$ cat config.mk
export PLATFORM = asap7
export DESIGN_NAME = lpc_host_io
export DESIGN_NICKNAME = d
export VERILOG_FILES = /design/src/rtl/lpc_host_io_pkg.sv /design/src/rtl/lpc_host_sync_mon.sv /design/src/rtl/lpc_host_io.sv
export SDC_FILE = /design/constraint.sdc
export NUM_CORES = 1
export LEC_CHECK = 0
export CORE_UTILIZATION = 65
export CORNER = BC
export CTS_BUF_LIST = BUFx4_ASAP7_75t_R BUFx8_ASAP7_75t_R
export CTS_CLUSTER_SIZE = 12
export DETAILED_ROUTE_END_ITERATION = 7
export DONT_BUFFER_PORTS = 1
export GPL_TIMING_DRIVEN = 0
export PLACE_DENSITY = 0.89
export SETUP_SLACK_MARGIN = 15.0
export SLEW_MARGIN = 20
export SYNTH_ARGS = -nofsm -noshare
export SYNTH_HDL_FRONTEND = slang
export SYNTH_SLANG_ARGS = --single-unit
$ cat constraint.sdc
# times in ps, capacitances in fF
create_clock -name clk_i -period 290 [get_ports clk_i]
set_clock_uncertainty 5 [all_clocks]
set_input_delay 14.5 -clock clk_i [delete_from_list [all_inputs] [get_ports clk_i]]
set_output_delay 14.5 -clock clk_i [all_outputs]
set_load 5 [all_outputs]
$ cat src/rtl/lpc_host_io_pkg.sv
// Shared LPC host definitions: host state encodings, LAD nibble codes and response status codes.
package lpc_host_io_pkg;

  typedef enum logic [4:0] {
    ST_IDLE, ST_START, ST_CYCTYPE, ST_ADDR1, ST_ADDR2, ST_ADDR3, ST_ADDR4,
    ST_WDATA1, ST_WDATA2, ST_TAR1, ST_TAR2, ST_SYNC, ST_RDATA1, ST_RDATA2,
    ST_FTAR1, ST_FTAR2, ST_ABORT
  } host_state_e;

  localparam logic [3:0] LPC_START    = 4'h0;
  localparam logic [3:0] LPC_CT_IO_RD = 4'h0;
  localparam logic [3:0] LPC_CT_IO_WR = 4'h2;
  localparam logic [3:0] LPC_LAD_IDLE = 4'hF;

  localparam logic [3:0] SYNC_READY      = 4'h0;
  localparam logic [3:0] SYNC_SHORT_WAIT = 4'h5;
  localparam logic [3:0] SYNC_LONG_WAIT  = 4'h6;
  localparam logic [3:0] SYNC_ERROR      = 4'hA;
  localparam logic [3:0] SYNC_NONE       = 4'hF;

  localparam logic [1:0] RSP_OK    = 2'b00;
  localparam logic [1:0] RSP_ERR   = 2'b01;
  localparam logic [1:0] RSP_ABORT = 2'b10;

endpackage

$ cat src/rtl/lpc_host_sync_mon.sv
// SYNC decoder with saturating short/long wait counters; tells the host FSM to proceed or abort.
module lpc_host_sync_mon
  import lpc_host_io_pkg::*;
#(
  parameter int SYNC_TIMEOUT  = 8,
  parameter int LONG_WAIT_MAX = 1024
) (
  input  logic       clk_i,
  input  logic       nrst_i,
  input  logic       en_i,
  input  logic [3:0] lad_i,
  output logic       go_o,
  output logic       err_o,
  output logic       abort_o
);

  localparam int SW = $clog2(SYNC_TIMEOUT + 1);
  localparam int LW = $clog2(LONG_WAIT_MAX + 1);
  localparam logic [SW-1:0] SHORT_LIM  = SW'(SYNC_TIMEOUT);
  localparam logic [SW-1:0] SHORT_LAST = SW'(SYNC_TIMEOUT - 1);
  localparam logic [LW-1:0] LONG_LIM   = LW'(LONG_WAIT_MAX);
  localparam logic [LW-1:0] LONG_LAST  = LW'(LONG_WAIT_MAX - 1);

  logic [SW-1:0] short_q;
  logic [LW-1:0] long_q;
  logic          is_ready, is_err, is_short, is_long;

  // Abort fires on the sample that would bring a counter up to its limit.
  always_comb begin
    is_ready = (lad_i == SYNC_READY);
    is_err   = (lad_i == SYNC_ERROR);
    is_short = (lad_i == SYNC_SHORT_WAIT) || (lad_i == SYNC_NONE);
    is_long  = (lad_i == SYNC_LONG_WAIT);
    go_o     = en_i && (is_ready || is_err);
    err_o    = en_i && is_err;
    abort_o  = en_i && ((is_short && (short_q >= SHORT_LAST)) ||
                        (is_long && (long_q >= LONG_LAST)) ||
                        !(is_ready || is_err || is_short || is_long));
  end

  always_ff @(posedge clk_i or negedge nrst_i) begin
    if (!nrst_i) begin
      short_q <= '0;
      long_q  <= '0;
    end else if (!en_i) begin
      short_q <= '0;
      long_q  <= '0;
    end else begin
      if (is_short && (short_q != SHORT_LIM)) short_q <= short_q + 1'b1;
      if (is_long && (long_q != LONG_LIM))    long_q  <= long_q + 1'b1;
    end
  end

endmodule

$ cat src/rtl/lpc_host_io.sv
// LPC host initiator for single-byte I/O read/write cycles with SYNC wait handling and abort.
//
// state    | meaning
// IDLE     | bus released, ready for a request
// START    | LFRAME# low, LAD=0
// CYCTYPE  | I/O read/write cycle type nibble
// ADDR1..4 | address nibbles, MSN first
// WDATA1/2 | write data nibbles, LSN first
// TAR1/2   | turnaround to peripheral
// SYNC     | wait for peripheral SYNC
// RDATA1/2 | capture read data nibbles
// FTAR1/2  | final turnaround, then respond
// ABORT    | LFRAME# low, LAD=F for ABORT_CLKS cycles
module lpc_host_io
  import lpc_host_io_pkg::*;
#(
  parameter int SYNC_TIMEOUT  = 8,
  parameter int LONG_WAIT_MAX = 1024,
  parameter int ABORT_CLKS    = 4
) (
  input  logic        clk_i,
  input  logic        nrst_i,
  input  logic        req_valid_i,
  output logic        req_ready_o,
  input  logic        req_write_i,
  input  logic [15:0] req_addr_i,
  input  logic [7:0]  req_wdata_i,
  output logic        rsp_valid_o,
  output logic [7:0]  rsp_rdata_o,
  output logic [1:0]  rsp_status_o,
  output logic        lframe_o,
  output logic [3:0]  lad_o,
  output logic        lad_oe_o,
  input  logic [3:0]  lad_i,
  output logic        busy_o
);

  localparam int AW = $clog2(ABORT_CLKS + 1);
  localparam logic [AW-1:0] ABORT_LOAD = AW'(ABORT_CLKS - 1);

  host_state_e   state_q, state_d;
  logic          wr_q, err_q;
  logic [15:0]   addr_q;
  logic [7:0]    wdata_q, rdata_q;
  logic [AW-1:0] abort_cnt_q;
  logic          sync_go, sync_err, sync_abort;
  logic          lframe_d, oe_d;
  logic [3:0]    lad_d;

  assign req_ready_o = (state_q == ST_IDLE) && nrst_i;

  lpc_host_sync_mon #(
    .SYNC_TIMEOUT (SYNC_TIMEOUT),
    .LONG_WAIT_MAX(LONG_WAIT_MAX)
  ) u_sync_mon (
    .clk_i  (clk_i),
    .nrst_i (nrst_i),
    .en_i   (state_q == ST_SYNC),
    .lad_i  (lad_i),
    .go_o   (sync_go),
    .err_o  (sync_err),
    .abort_o(sync_abort)
  );

  always_comb begin
    state_d = state_q;
    case (state_q)
      ST_IDLE:    if (req_valid_i && req_ready_o) state_d = ST_START;
      ST_START:   state_d = ST_CYCTYPE;
      ST_CYCTYPE: state_d = ST_ADDR1;
      ST_ADDR1:   state_d = ST_ADDR2;
      ST_ADDR2:   state_d = ST_ADDR3;
      ST_ADDR3:   state_d = ST_ADDR4;
      ST_ADDR4:   state_d = wr_q ? ST_WDATA1 : ST_TAR1;
      ST_WDATA1:  state_d = ST_WDATA2;
      ST_WDATA2:  state_d = ST_TAR1;
      ST_TAR1:    state_d = ST_TAR2;
      ST_TAR2:    state_d = ST_SYNC;
      ST_SYNC: begin
        if (sync_abort)   state_d = ST_ABORT;
        else if (sync_go) state_d = wr_q ? ST_FTAR1 : ST_RDATA1;
      end
      ST_RDATA1:  state_d = ST_RDATA2;
      ST_RDATA2:  state_d = ST_FTAR1;
      ST_FTAR1:   state_d = ST_FTAR2;
      ST_FTAR2:   state_d = ST_IDLE;
      ST_ABORT:   if (abort_cnt_q == '0) state_d = ST_IDLE;
      default:    state_d = ST_IDLE;
    endcase
  end

  // Bus drive decoded from the next state so the pins are plain flops.
  always_comb begin
    lframe_d = 1'b1;
    oe_d     = 1'b0;
    lad_d    = LPC_LAD_IDLE;
    case (state_d)
      ST_START:   begin lframe_d = 1'b0; oe_d = 1'b1; lad_d = LPC_START; end
      ST_CYCTYPE: begin oe_d = 1'b1; lad_d = wr_q ? LPC_CT_IO_WR : LPC_CT_IO_RD; end
      ST_ADDR1:   begin oe_d = 1'b1; lad_d = addr_q[15:12]; end
      ST_ADDR2:   begin oe_d = 1'b1; lad_d = addr_q[11:8]; end
      ST_ADDR3:   begin oe_d = 1'b1; lad_d = addr_q[7:4]; end
      ST_ADDR4:   begin oe_d = 1'b1; lad_d = addr_q[3:0]; end
      ST_WDATA1:  begin oe_d = 1'b1; lad_d = wdata_q[3:0]; end
      ST_WDATA2:  begin oe_d = 1'b1; lad_d = wdata_q[7:4]; end
      ST_TAR1:    oe_d = 1'b1;
      ST_ABORT:   begin lframe_d = 1'b0; oe_d = 1'b1; end
      default:    ;
    endcase
  end

  always_ff @(posedge clk_i or negedge nrst_i) begin
    if (!nrst_i) begin
      state_q      <= ST_IDLE;
      lframe_o     <= 1'b1;
      lad_oe_o     <= 1'b0;
      lad_o        <= LPC_LAD_IDLE;
      busy_o       <= 1'b0;
      wr_q         <= 1'b0;
      err_q        <= 1'b0;
      addr_q       <= '0;
      wdata_q      <= '0;
      rdata_q      <= '0;
      abort_cnt_q  <= '0;
      rsp_valid_o  <= 1'b0;
      rsp_rdata_o  <= 8'h00;
      rsp_status_o <= RSP_OK;
    end else begin
      state_q  <= state_d;
      lframe_o <= lframe_d;
      lad_oe_o <= oe_d;
      lad_o    <= lad_d;
      busy_o   <= (state_d != ST_IDLE);

      if (state_q == ST_IDLE && state_d == ST_START) begin
        wr_q    <= req_write_i;
        addr_q  <= req_addr_i;
        wdata_q <= req_wdata_i;
        err_q   <= 1'b0;
      end
      if (state_q == ST_SYNC && sync_go && !sync_abort) err_q <= sync_err;
      if (state_q == ST_RDATA1) rdata_q[3:0] <= lad_i;
      if (state_q == ST_RDATA2) rdata_q[7:4] <= lad_i;

      if (state_q != ST_ABORT && state_d == ST_ABORT) abort_cnt_q <= ABORT_LOAD;
      else if (state_q == ST_ABORT && abort_cnt_q != '0) abort_cnt_q <= abort_cnt_q - 1'b1;

      rsp_valid_o <= 1'b0;
      if (state_q == ST_FTAR2) begin
        rsp_valid_o  <= 1'b1;
        rsp_status_o <= err_q ? RSP_ERR : RSP_OK;
        if (!wr_q) rsp_rdata_o <= rdata_q;
      end else if (state_q == ST_ABORT && state_d == ST_IDLE) begin
        rsp_valid_o  <= 1'b1;
        rsp_status_o <= RSP_ABORT;
        rsp_rdata_o  <= 8'hFF;
      end
    end
  end

endmodule

==> reports/results.ini, run 1 <==
[routing]
via_per_inst = 6.942
dr.pass1.iters = 4
detail_route.iter0.violations = 141
finalWirelength_um = 1340
wl_per_cell_um = 2.087
drcViolationCount = 0
drtAntennaViolNets = 0
dr_total_vias = 4457

[logic_synthesis]
seq_area_frac_synth_pct = 50.82
yosys.area_share.simple_pct = 23.72
yosys_most_used_dff = DFFASRHQNx1
synth_compound_area_share_pct = 16.71
yosys.area_share.adder_pct = 0
yosysUniqueCellTypes = 37
async_flop_share_pct = 100.0
syn_area_um2 = 55.94
syn-instance-count = 364
synth_warnings = 1
synth_xor_area_share_pct = 2.033
ys_ff_latch = 75
synth.avg_cell_area_um2 = 0.1537
synth_comb_area_leader = simple AND/OR/NAND/NOR gates

[finish]
final_util_pct = 84.69
layout.nets = 602
area_growth_pct = 28.33
layout-drive-gt1-share_pct = 38.33
layout_common_cells = BUFx2 (127), DFFASRHQNx1 (75), TIEHIx1 (75)
design_area_um2 = 71.79
antenna_cells = 0
layout_commonest_cell = BUFx2

[floorplan]
core_um2 = 84.77
num_rows = 34
io_pins = 51
die_area_um2 = 127.2
initial_core_util_pct = 66.00
die_w_um = 11.28
die_y_um = 11.28

[clock_tree]
insertion_delay_ps = 48
post-cts-setup-buffers = 0
cts_sinks = 75
tritoncts = done
htreeDepth = 3
root_buffer = BUFx4
numCtsBuffers = 9
clk_pin_slew_ps = 19
clock_path_buffers = 2

[setup_path]
r2r-start = state_q[3]
crit_chain = BUFx6f, AND3x2, AND4x1, BUFx6f, AND2x4, BUFx12f, BUFx12f, NOR2x1, AO21x2, BUFx2
crit_fanout = 10
arrival_ps = 282
required_ps = 328
end_kind = flip-flop
critPathBufInv = 5
crit_path_top_delay_cell = DFFASRHQNx1
cp_top_family = simple AND/OR/NAND/NOR gates
critPathMaxStageDelay_ps = 44
r2r-end = wdata_q[3]
r2r_slack_ps = 46
reg2regPathDepth = 10
cp.depth = 10
cp-start-kind = flip-flop
criticalPathCategory = flip-flop to flip-flop

[power]
leakagePower_nw = 35.03
ir_worst_vdd_mv = 7.873
p_per_area_nw_per_um2 = 24790
total_power_mw = 1.780

[sta]
fmax_mhz = 4100
setup_tns_ps = 0
period_needed_ps = 243.9
rsz0062_at_grt = no
finalMaxSlewViolations = 0
hold_viol = 0
slew-limit-headroom_pct = 81.76
finalCritPeriodShare_pct = 84.11
tightest_slew_ps = 58.38
setup_viol = 0

[min_path]
holdPathStages = 4
min-delay-path-class = input port to flip-flop
holdCritStartpoint = req_wdata_i[6]
holdPathEnd = wdata_q[6]

[global_route]
grt_pass1_wl_um = 1936
grt_pass1_vias = 3959
grt_max_degree = 76
grtUsageTotal_pct = 12.24
grt_overflow = 0

[job]
drv_cap = 0

[run_status]
outcome = completed

[placement]
gp_congestion = 0.6347
port_buffers = 0
dp_hpwl_um = 710.7
post_dp_cell_area_um2 = 61.16

==> routing by layer <==
metal	vias up	share of wire, %	GRT usage [%]	wire length (um)
M2	2359	27	25.25	366
M7	-	0	0	0
M6	0	0	0	0
M3	461	55	27.24	738
M4	59	14	3.842	185
M5	2	3.7	3.284	49
M1	1576	-	-	-
==> cell type report <==
| class | count | area [um^2] |
|---|---|---|
| multi-input combinational | 235 | 23.75 |
| tie | 75 | 3.281 |
| clock buffer | 9 | 0.9185 |
| sequential | 75 | 28.43 |
| inverter | 35 | 1.560 |
| timing repair buffer | 121 | 9.317 |
| fill | 306 | 12.98 |
| buffer | 18 | 2.158 |
| tap | 68 | 1.983 |
| clock inverter | 6 | 0.3937 |
==> synth_stat cells (2+ instances only) <==
cell type / instances / area (um^2)
AND2x2: 11 / 0.9623
AND3x1: 28 / 2.449
AND4x1: 5 / 0.5103
AND5x1: 2 / 0.2333
AO21x1: 18 / 1.575
AO21x2: 18 / 1.837
AO32x1: 2 / 0.2333
AOI21x1: 8 / 0.9331
BUFx12f: 3 / 0.7873
BUFx2: 8 / 0.5832
BUFx3: 4 / 0.3499
BUFx6f: 3 / 0.4374
DFFASRHQNx1: 75 / 28.43
INVx1: 33 / 1.443
INVx2: 2 / 0.1166
NAND2x1: 32 / 2.799
NOR2x1: 29 / 2.537
OA211x2: 5 / 0.5832
OA21x2: 11 / 1.123
OA222x2: 2 / 0.3499
OAI21x1: 8 / 0.9331
OAI22x1: 8 / 1.166
OR2x2: 6 / 0.5249
OR3x1: 13 / 1.137
OR4x1: 13 / 1.327
OR5x1: 2 / 0.2333
XNOR2x2: 2 / 0.3208
XOR2x2: 4 / 0.6415
==> registers in the layout, summed over array words and instances (netlist names) <==
| name | flops |
|---|---|
| abort_cnt_q | 3 |
| addr_q | 16 |
| busy_o | 1 |
| err_q | 1 |
| lad_o | 4 |
| lad_oe_o | 1 |
| lframe_o | 1 |
| rdata_q | 8 |
| rsp_rdata_o | 8 |
| rsp_status_o | 2 |
| rsp_valid_o | 1 |
| state_q | 5 |
| u_sync_mon.long_q | 11 |
| u_sync_mon.short_q | 4 |
| wdata_q | 8 |
| wr_q | 1 |
==> timing repair <==
item                                   CTS  global route
endpoints found under the hold margin  116            25
hold buffers                           105            14
setup endpoints to repair                0             0
resized for setup                        0             0
==> kinds of logic after synthesis <==
group,Yosys count
other cells,1
xor+xnor,7
compound gates,83
buf+inv,53
simple gates,145
flops,75
==> power breakdown <==
part | internal [mW] | total (mW) | switching [mW]
logic | 0.423 | 0.865 | 0.442
clock network | 0.0824 | 0.223 | 0.140
registers | 0.567 | 0.692 | 0.125
==> stage by stage <==
| step | hold WS, ps | instances | worst slack, ps |
|---|---|---|---|
| 6_report | 0.7591 | 642 | 46.08 |
| 4_1_cts | -11.13 | 626 | 55.16 |
| 3_3_place_gp | -1.401 | 506 | 63.41 |
| 2_1_floorplan | -16.29 | 438 | 75.31 |
| 3_5_place_dp | -3.403 | 506 | 63.21 |
| 5_1_grt | 0.2069 | 642 | 44.54 |
==> worst max-delay path by stage <==
stage / from / endpoint / slack (ps)
after floorplan: u_sync_mon.long_q[4] / abort_cnt_q[0] / 75
after global placement: u_sync_mon.long_q[4] / abort_cnt_q[0] / 63
after detailed placement: u_sync_mon.long_q[4] / abort_cnt_q[0] / 63
after CTS: state_q[3] / wdata_q[1] / 55
after global routing: state_q[3] / wdata_q[1] / 45
final: state_q[3] / wdata_q[3] / 46
==> worst reg2reg max path, delay by kind of cell (launching register included) <==
family / cells / stage delay (ps)
flops: 1 / 44
compound gates: 1 / 20
simple gates: 4 / 86
buf+inv: 5 / 86
Power figures use the tool's default switching activity.
==> inputs of run 2 (changes only) <==
--- a/config.mk
+++ b/config.mk
@@ -5,6 +5,7 @@
 export SDC_FILE = /design/constraint.sdc
 export NUM_CORES = 1
 export LEC_CHECK = 0
+export ABC_AREA = 1
 export CORE_UTILIZATION = 65
 export CORNER = BC
 export CTS_BUF_LIST = BUFx4_ASAP7_75t_R BUFx8_ASAP7_75t_R
==> constraint.sdc (replaced) <==
# times in ps, capacitances in fF
create_clock -name clk_i -period 251 [get_ports clk_i]
set_clock_uncertainty 5 [all_clocks]
set_input_delay 12.55 -clock clk_i [delete_from_list [all_inputs] [get_ports clk_i]]
set_output_delay 12.55 -clock clk_i [all_outputs]
set_load 5 [all_outputs]
==> run 2 against run 1 <==
The flow now finishes with violations (negative hold slack, negative setup slack). Setup slack got worse by 51 ps. Register-to-register slack got worse by 51 ps. Cell count increased by 11%. Clock-buffer cell count increased by 1. Die area increased by 0.52%. Via count increased by 15%. Synthesized area increased by 0.63%. Largest power group unchanged. Global-route usage increased by 2.6 points. Non-clock buffer count increased by 28. Critical path depth increased by 1. Clock power increased by 28%. Critical endpoint is now rsp_rdata_o[5]. Synthesized cell count increased by 10%.
==> reports/results.ini, run 2 <==
[run_status]
outcome = complete, but fails checks
violations = negative hold slack, negative setup slack

[setup_path]
end_kind = flip-flop
criticalPathCategory = flip-flop to flip-flop
arrival_ps = 293  ; +11 ps
critPathBufInv = 4  ; -1
crit_path_top_delay_cell = DFFASRHQNx1
critPathMaxStageDelay_ps = 52  ; +8 ps
cp_top_family = simple AND/OR/NAND/NOR gates
crit_fanout = 8  ; -2
required_ps = 288  ; -40 ps
crit_chain = NAND2x1, BUFx3, BUFx3, OR4x1, AO21x2, AND2x2, INVx1, NOR2x1, AOI21x1, BUFx6f, AOI21x1
cp-start-kind = flip-flop

[finish]
nFillCells = 261  ; -15%
layout.nets = 671  ; +11%
antenna_cells = 0  ; unchanged
design_area_um2 = 76.40  ; +6.4%
area_growth_pct = 35.72
layout-drive-gt1-share_pct = 35.87  ; -2.5 points
regMostFlops = addr_q
final_util_pct = 90.13  ; +5.4 points
largest_register_ffs = 16  ; unchanged
layout_commonest_cell = BUFx2
layout_top_registers = addr_q (16), u_sync_mon.long_q (11)
layout_common_cells = BUFx2 (116), DFFASRHQNx1 (75), TIEHIx1 (75)

[routing]
finalWirelength_um = 1687  ; +26%
dr_total_vias = 5126  ; +15%
dr.pass1.iters = 4  ; unchanged
dr_wl_m3_um = 892  ; +21%
wl_per_cell_um = 2.369  ; +14%
wl_m2_um = 440  ; +20%
via_per_inst = 7.199  ; +3.7%
drtAntennaViolNets = 0  ; unchanged
drcViolationCount = 0  ; unchanged
detail_route.iter0.violations = 140  ; -0.71%
route.m4.wl_um = 286  ; +55%

[floorplan]
num_rows = 34  ; unchanged
die_y_um = 11.31  ; +0.26%
initial_core_util_pct = 66.41  ; +0.41 points
die_area_um2 = 127.8  ; +0.52%
io_pins = 51  ; unchanged
core_um2 = 84.77  ; unchanged
die_w_um = 11.31  ; +0.26%

[power]
leakagePower_nw = 39.96  ; +14%
combPwrFrac_pct = 51.6  ; +3.0 points
p_per_area_nw_per_um2 = 27960  ; +13%
power.share.sequential_pct = 35.1  ; -3.8 points
p_sw_share_pct = 42.19  ; +2.4 points
p_switching_mw = 0.9013  ; +27%
p_int_mw = 1.235  ; +15%
ir_worst_vdd_mv = 9.715  ; +23%
clkPwrFrac_pct = 13.4  ; +0.9 points
total_power_mw = 2.136  ; +20%

[sta]
finalCritPeriodShare_pct = 101.9  ; +18 points
hold_viol = 1  ; +1
finalMaxSlewViolations = 0  ; unchanged
hold_ws_ps = -0.1328  ; -0.8919 ps
rsz0062_at_grt = yes
tightest_slew_ps = 42.55  ; -15.83 ps
slew-limit-headroom_pct = 86.70  ; +4.9 points
period_needed_ps = 255.9  ; +11.95 ps
worst_slack_ps = -4.866  ; -50.95 ps
fmax_mhz = 3908  ; -4.7%
setup_viol = 8  ; +8

[job]
drv_cap = 0  ; unchanged

[logic_synthesis]
ys_ff_latch = 75  ; unchanged
syn-instance-count = 402  ; +10%
seq_area_frac_synth_pct = 50.51  ; -0.32 points
async_flop_share_pct = 100.0  ; unchanged
synth_top_area_share_pct = 50.51  ; -0.32 points
synth_area_leader_cell = DFFASRHQNx1
yosys_most_used_dff = DFFASRHQNx1
synth_warnings = 1  ; unchanged
synth.most_common_cell = DFFASRHQNx1
syn_area_um2 = 56.29  ; +0.63%
yosysUniqueCellTypes = 33  ; -11%
ys_top_cells_by_area = DFFASRHQNx1 (51%), AND3x1 (7.3%), AO21x1 (7.1%)
synthTopCellsByCount = DFFASRHQNx1 (75), INVx1 (69), AND3x1 (47)
synth.avg_cell_area_um2 = 0.1400  ; -8.9%

[clock_tree]
root_buffer = BUFx4
clk_pin_slew_ps = 22  ; +3 ps
htreeDepth = 3  ; unchanged
numCtsBuffers = 9  ; unchanged
tritoncts = done
cts_sinks = 75  ; unchanged
insertion_delay_ps = 48  ; about the same
clock_path_buffers = 2  ; unchanged

[global_route]
grt_pass1_wl_um = 2339  ; +21%
grt_max_degree = 76  ; unchanged
grt_overflow = 0  ; unchanged
grt_pass1_vias = 4632  ; +17%
grtUsageTotal_pct = 14.80  ; +2.6 points

[min_path]
min-delay-path-class = input port to flip-flop

[placement]
post_dp_cell_area_um2 = 61.51  ; +0.57%
port_buffers = 0  ; unchanged
place_ws_ps = -8.140  ; -71.35 ps
dp_hpwl_um = 734.4  ; +3.3%
gp_congestion = 0.5997  ; -5.5%

[run 2: power groups by stage]
stage	combinational, mW	sequential (mW)	clock [mW]
global placement	0.725	0.758	0
detailed placement	0.735	0.762	0
finish	1.10	0.749	0.286
CTS	0.992	0.737	0.276
floorplan	0.669	0.748	0
global route	1.12	0.752	0.296
[run 2: repair_timing]
item                       CTS  global route
setup endpoints to repair   39            43
hold buffers               103             4
setup buffers               36             7
hold endpoints to repair   114            52
resized for setup           11             8
pin swaps                   14             7
[run 2: per-stage QoR]
step | std cells | setup TNS, ps
final | 712 | -22.70
after global routing | 712 | -42.64
after CTS | 699 | 0
after detailed placement | 544 | -60.44
after global placement | 544 | -46.81
after floorplan | 476 | 0
[run 2: worst min-delay path: stages]
cell and delay (ps):
BUFx2 11, BUFx2 14, BUFx2 14, AO21x1 15
[run 2: final timing paths]
check	slack, ps	end	depth (start not counted)	startpoint
worst max-delay path	-5	rsp_rdata_o[5]	11	state_q[2]
worst min-delay path	-0.1	rdata_q[2]	4	lad_i[2]
worst max register to register	-5	rsp_rdata_o[5]	11	state_q[2]
worst min register to register	34	rsp_status_o[0]	1	rsp_status_o[0]
max in group asynchronous	198	lad_o[0]	5	nrst_i
min in group asynchronous	8	wr_q	5	nrst_i
[run 2: logic make-up after synthesis]
family / after synthesis / synth area share [%]
AO/OA/AOI/OAI: 98 / 18.18
XOR/XNOR: 2 / 0.5957
flip-flops: 75 / 50.51
buffers and inverters: 87 / 7.977
AND/OR/NAND/NOR: 139 / 22.66
other: 1 / 0.07770
[run 2: per-layer routing]
metal  up-vias  global-route usage (%)  part of all wire [%]
M1        1718                       -                     -
M2        2657                   32.06                    26
M3         679                   32.11                    53
M4          72                   4.176                    17
M5           0                   4.131                   4.0
M6           0                       0                     0
M7           -                       0                     0
[run 2: final cells by class]
cell class              instances  area (um^2)  area share [%]
flip-flops and latches         75        28.43           37.21
multi-input cells             239        23.85           31.22
repair buffers                152        12.50           16.36
inverters                      72        3.383           4.427
tie cells                      75        3.281           4.294
well taps                      68        1.983           2.595
plain buffers                  15        1.268           1.660
clock buffers                  10        1.021           1.336
clock inverters                 6       0.6853          0.8969
==> inputs of run 3 (changes only) <==
==> constraint.sdc (replaced) <==
# times in ps, capacitances in fF
create_clock -name clk_i -period 310 [get_ports clk_i]
set_clock_uncertainty 5 [all_clocks]
set_input_delay 15.5 -clock clk_i [delete_from_list [all_inputs] [get_ports clk_i]]
set_output_delay 15.5 -clock clk_i [all_outputs]
set_load 5 [all_outputs]
==> run 3 against run 2 <==
The flow now finishes without violations. Wire length is 25% lower. Worst hold slack better by 3.0 ps. Power is 26% lower. Global-route usage is 2.7 points lower. Utilization is 6.3 points lower. Flip-flop and latch count stayed put. Setup slack better by 33 ps. Design area is 7.0% lower. Register-to-register slack better by 33 ps. Die area stayed put. Sequential share of layout area is 2.8 points higher. Critical path type unchanged. Largest cell class unchanged.
==> reports/results.ini, run 3 (synthesis results as in run 2) <==
[finish]
antenna_cells = 0  ; unchanged
layout_top_registers = addr_q (16), u_sync_mon.long_q (11)
layout_common_cells = BUFx2 (115), DFFASRHQNx1 (75), TIEHIx1 (75)
regMostFlops = addr_q
largest_register_ffs = 16  ; unchanged
layout-drive-gt1-share_pct = 28.40  ; -7.5 points
design_area_um2 = 71.02  ; -7.0%
final_util_pct = 83.78  ; -6.3 points
layout.nets = 623  ; -7.2%
nFillCells = 311  ; +19%
layout_commonest_cell = BUFx2
area_growth_pct = 26.16
instances_no_fill = 663  ; -6.9%

[setup_path]
crit_chain = NAND2x1, NOR2x1, AND3x1, BUFx2, AOI21x1, BUFx2, OAI21x1, NOR2x2, NAND2x1, NOR2x1, AOI21x1, AOI21x1
r2r-start = state_q[3]
arrival_ps = 310  ; +17 ps
critPathMaxStageDelay_ps = 56  ; +4 ps
r2r_slack_ps = 28  ; +33 ps
end_kind = flip-flop
reg2regPathDepth = 12  ; +1
cp-start-kind = flip-flop
crit_fanout = 8  ; unchanged
required_ps = 338  ; +50 ps
crit_path_top_delay_cell = DFFASRHQNx1
r2r-end = rsp_rdata_o[3]
criticalPathCategory = flip-flop to flip-flop
crit_top_cell = AOI21x1

[clock_tree]
clock_path_buffers = 2  ; unchanged
tritoncts = done
cts_sinks = 75  ; unchanged
htreeDepth = 3  ; unchanged
numCtsBuffers = 9  ; unchanged
post-cts-setup-buffers = 0  ; -100%
insertion_delay_ps = 48  ; about the same
clk_pin_slew_ps = 19  ; -3 ps
root_buffer = BUFx4

[sta]
fmax_mhz = 3550  ; -9.2%
worst_slack_ps = 28.27  ; +33.14 ps
slew-limit-headroom_pct = 76.96  ; -9.7 points
hold_ws_ps = 2.828  ; +2.961 ps
tightest_slew_ps = 73.73  ; +31.18 ps
setup_viol = 0  ; -8
hold_viol = 0  ; -1
finalCritPeriodShare_pct = 90.88  ; -11 points
finalMaxSlewViolations = 0  ; unchanged
rsz0062_at_grt = no
setup_tns_ps = 0  ; +22.70 ps
period_needed_ps = 281.7  ; +25.86 ps

[floorplan]
die_w_um = 11.31  ; unchanged
initial_core_util_pct = 66.41  ; unchanged
io_pins = 51  ; unchanged
num_rows = 34  ; unchanged
die_area_um2 = 127.8  ; unchanged
core_um2 = 84.77  ; unchanged
die_y_um = 11.31  ; unchanged

[routing]
dr_wl_m3_um = 651  ; -27%
route.m4.wl_um = 185  ; -35%
dr_total_vias = 4531  ; -12%
finalWirelength_um = 1269  ; -25%
wl_m2_um = 369  ; -16%
drcViolationCount = 0  ; unchanged
detail_route.iter0.violations = 144  ; +2.9%
via_per_inst = 6.834  ; -5.1%
maxUsedRoutingLayer = M5
dr.pass1.iters = 4  ; unchanged
drtAntennaViolNets = 0  ; unchanged
wl_per_cell_um = 1.914  ; -19%

[placement]
gp_congestion = 0.5998  ; about the same
place_inst = 544  ; unchanged
post_dp_cell_area_um2 = 61.51  ; unchanged
port_buffers = 0  ; unchanged
dp_hpwl_um = 736.1  ; +0.23%
place_ws_ps = 48.66  ; +56.80 ps

[min_path]
holdPathEnd = rdata_q[4]
holdPathStages = 4  ; unchanged
min-delay-path-class = input port to flip-flop
holdCritStartpoint = lad_i[0]

[global_route]
grt_pass1_wl_um = 1931  ; -17%
grt_pass1_vias = 4120  ; -11%
grtUsageTotal_pct = 12.12  ; -2.7 points
grt_overflow = 0  ; unchanged
grt_max_degree = 76  ; unchanged

[power]
total_power_mw = 1.587  ; -26%
ir_worst_vdd_mv = 7.619  ; -22%
leakagePower_nw = 34.26  ; -14%
p_per_area_nw_per_um2 = 22340  ; -20%

[run_status]
outcome = completed

[job]
drv_cap = 0  ; unchanged

## run 3: area by class of cell
class,instances,area [um^2],share of cell area [%]
flip-flops and latches,75,28.43,40.03
multi-input cells,239,23.33,32.85
repair buffers,104,8.077,11.37
inverters,72,3.310,4.660
tie cells,75,3.281,4.619
well taps,68,1.983,2.792
plain buffers,15,1.181,1.663
clock buffers,9,0.9185,1.293
clock inverters,6,0.5103,0.7185
## run 3: worst max-delay path: cells and delay by family (launching register included)
| kind | cells | cell delay [ps] |
|---|---|---|
| buffers and inverters | 2 | 36 |
| DFF | 1 | 56 |
| and+or+nand+nor | 6 | 101 |
| AOI/OAI and AO/OA | 4 | 65 |
## run 3: worst max path at each step
stage                           to        from
floorplan           rsp_rdata_o[0]  state_q[3]
global placement    rsp_rdata_o[6]  state_q[3]
detailed placement  rsp_rdata_o[2]  state_q[1]
CTS                 rsp_rdata_o[3]  state_q[3]
global route        rsp_rdata_o[3]  state_q[3]
finish              rsp_rdata_o[3]  state_q[3]
## run 3: power by group
part,leakage [nW],internal (mW),switching [mW]
clock network,1.06,0.0814,0.139
registers,8.42,0.524,0.0873
logic,24.8,0.320,0.435
## run 3: timing repair
item / in CTS / in global routing
hold buffers: 98 / 4
hold endpoints to repair: 116 / 20
gates resized for setup: 0 / 0
## run 3: layer usage
metal  global-route usage, %  vias up
M1                         -     1620
M6                         0        0
M3                     25.38      456
M7                         0        -
M4                     3.373       81
M2                     26.71     2374
M5                     4.164        0
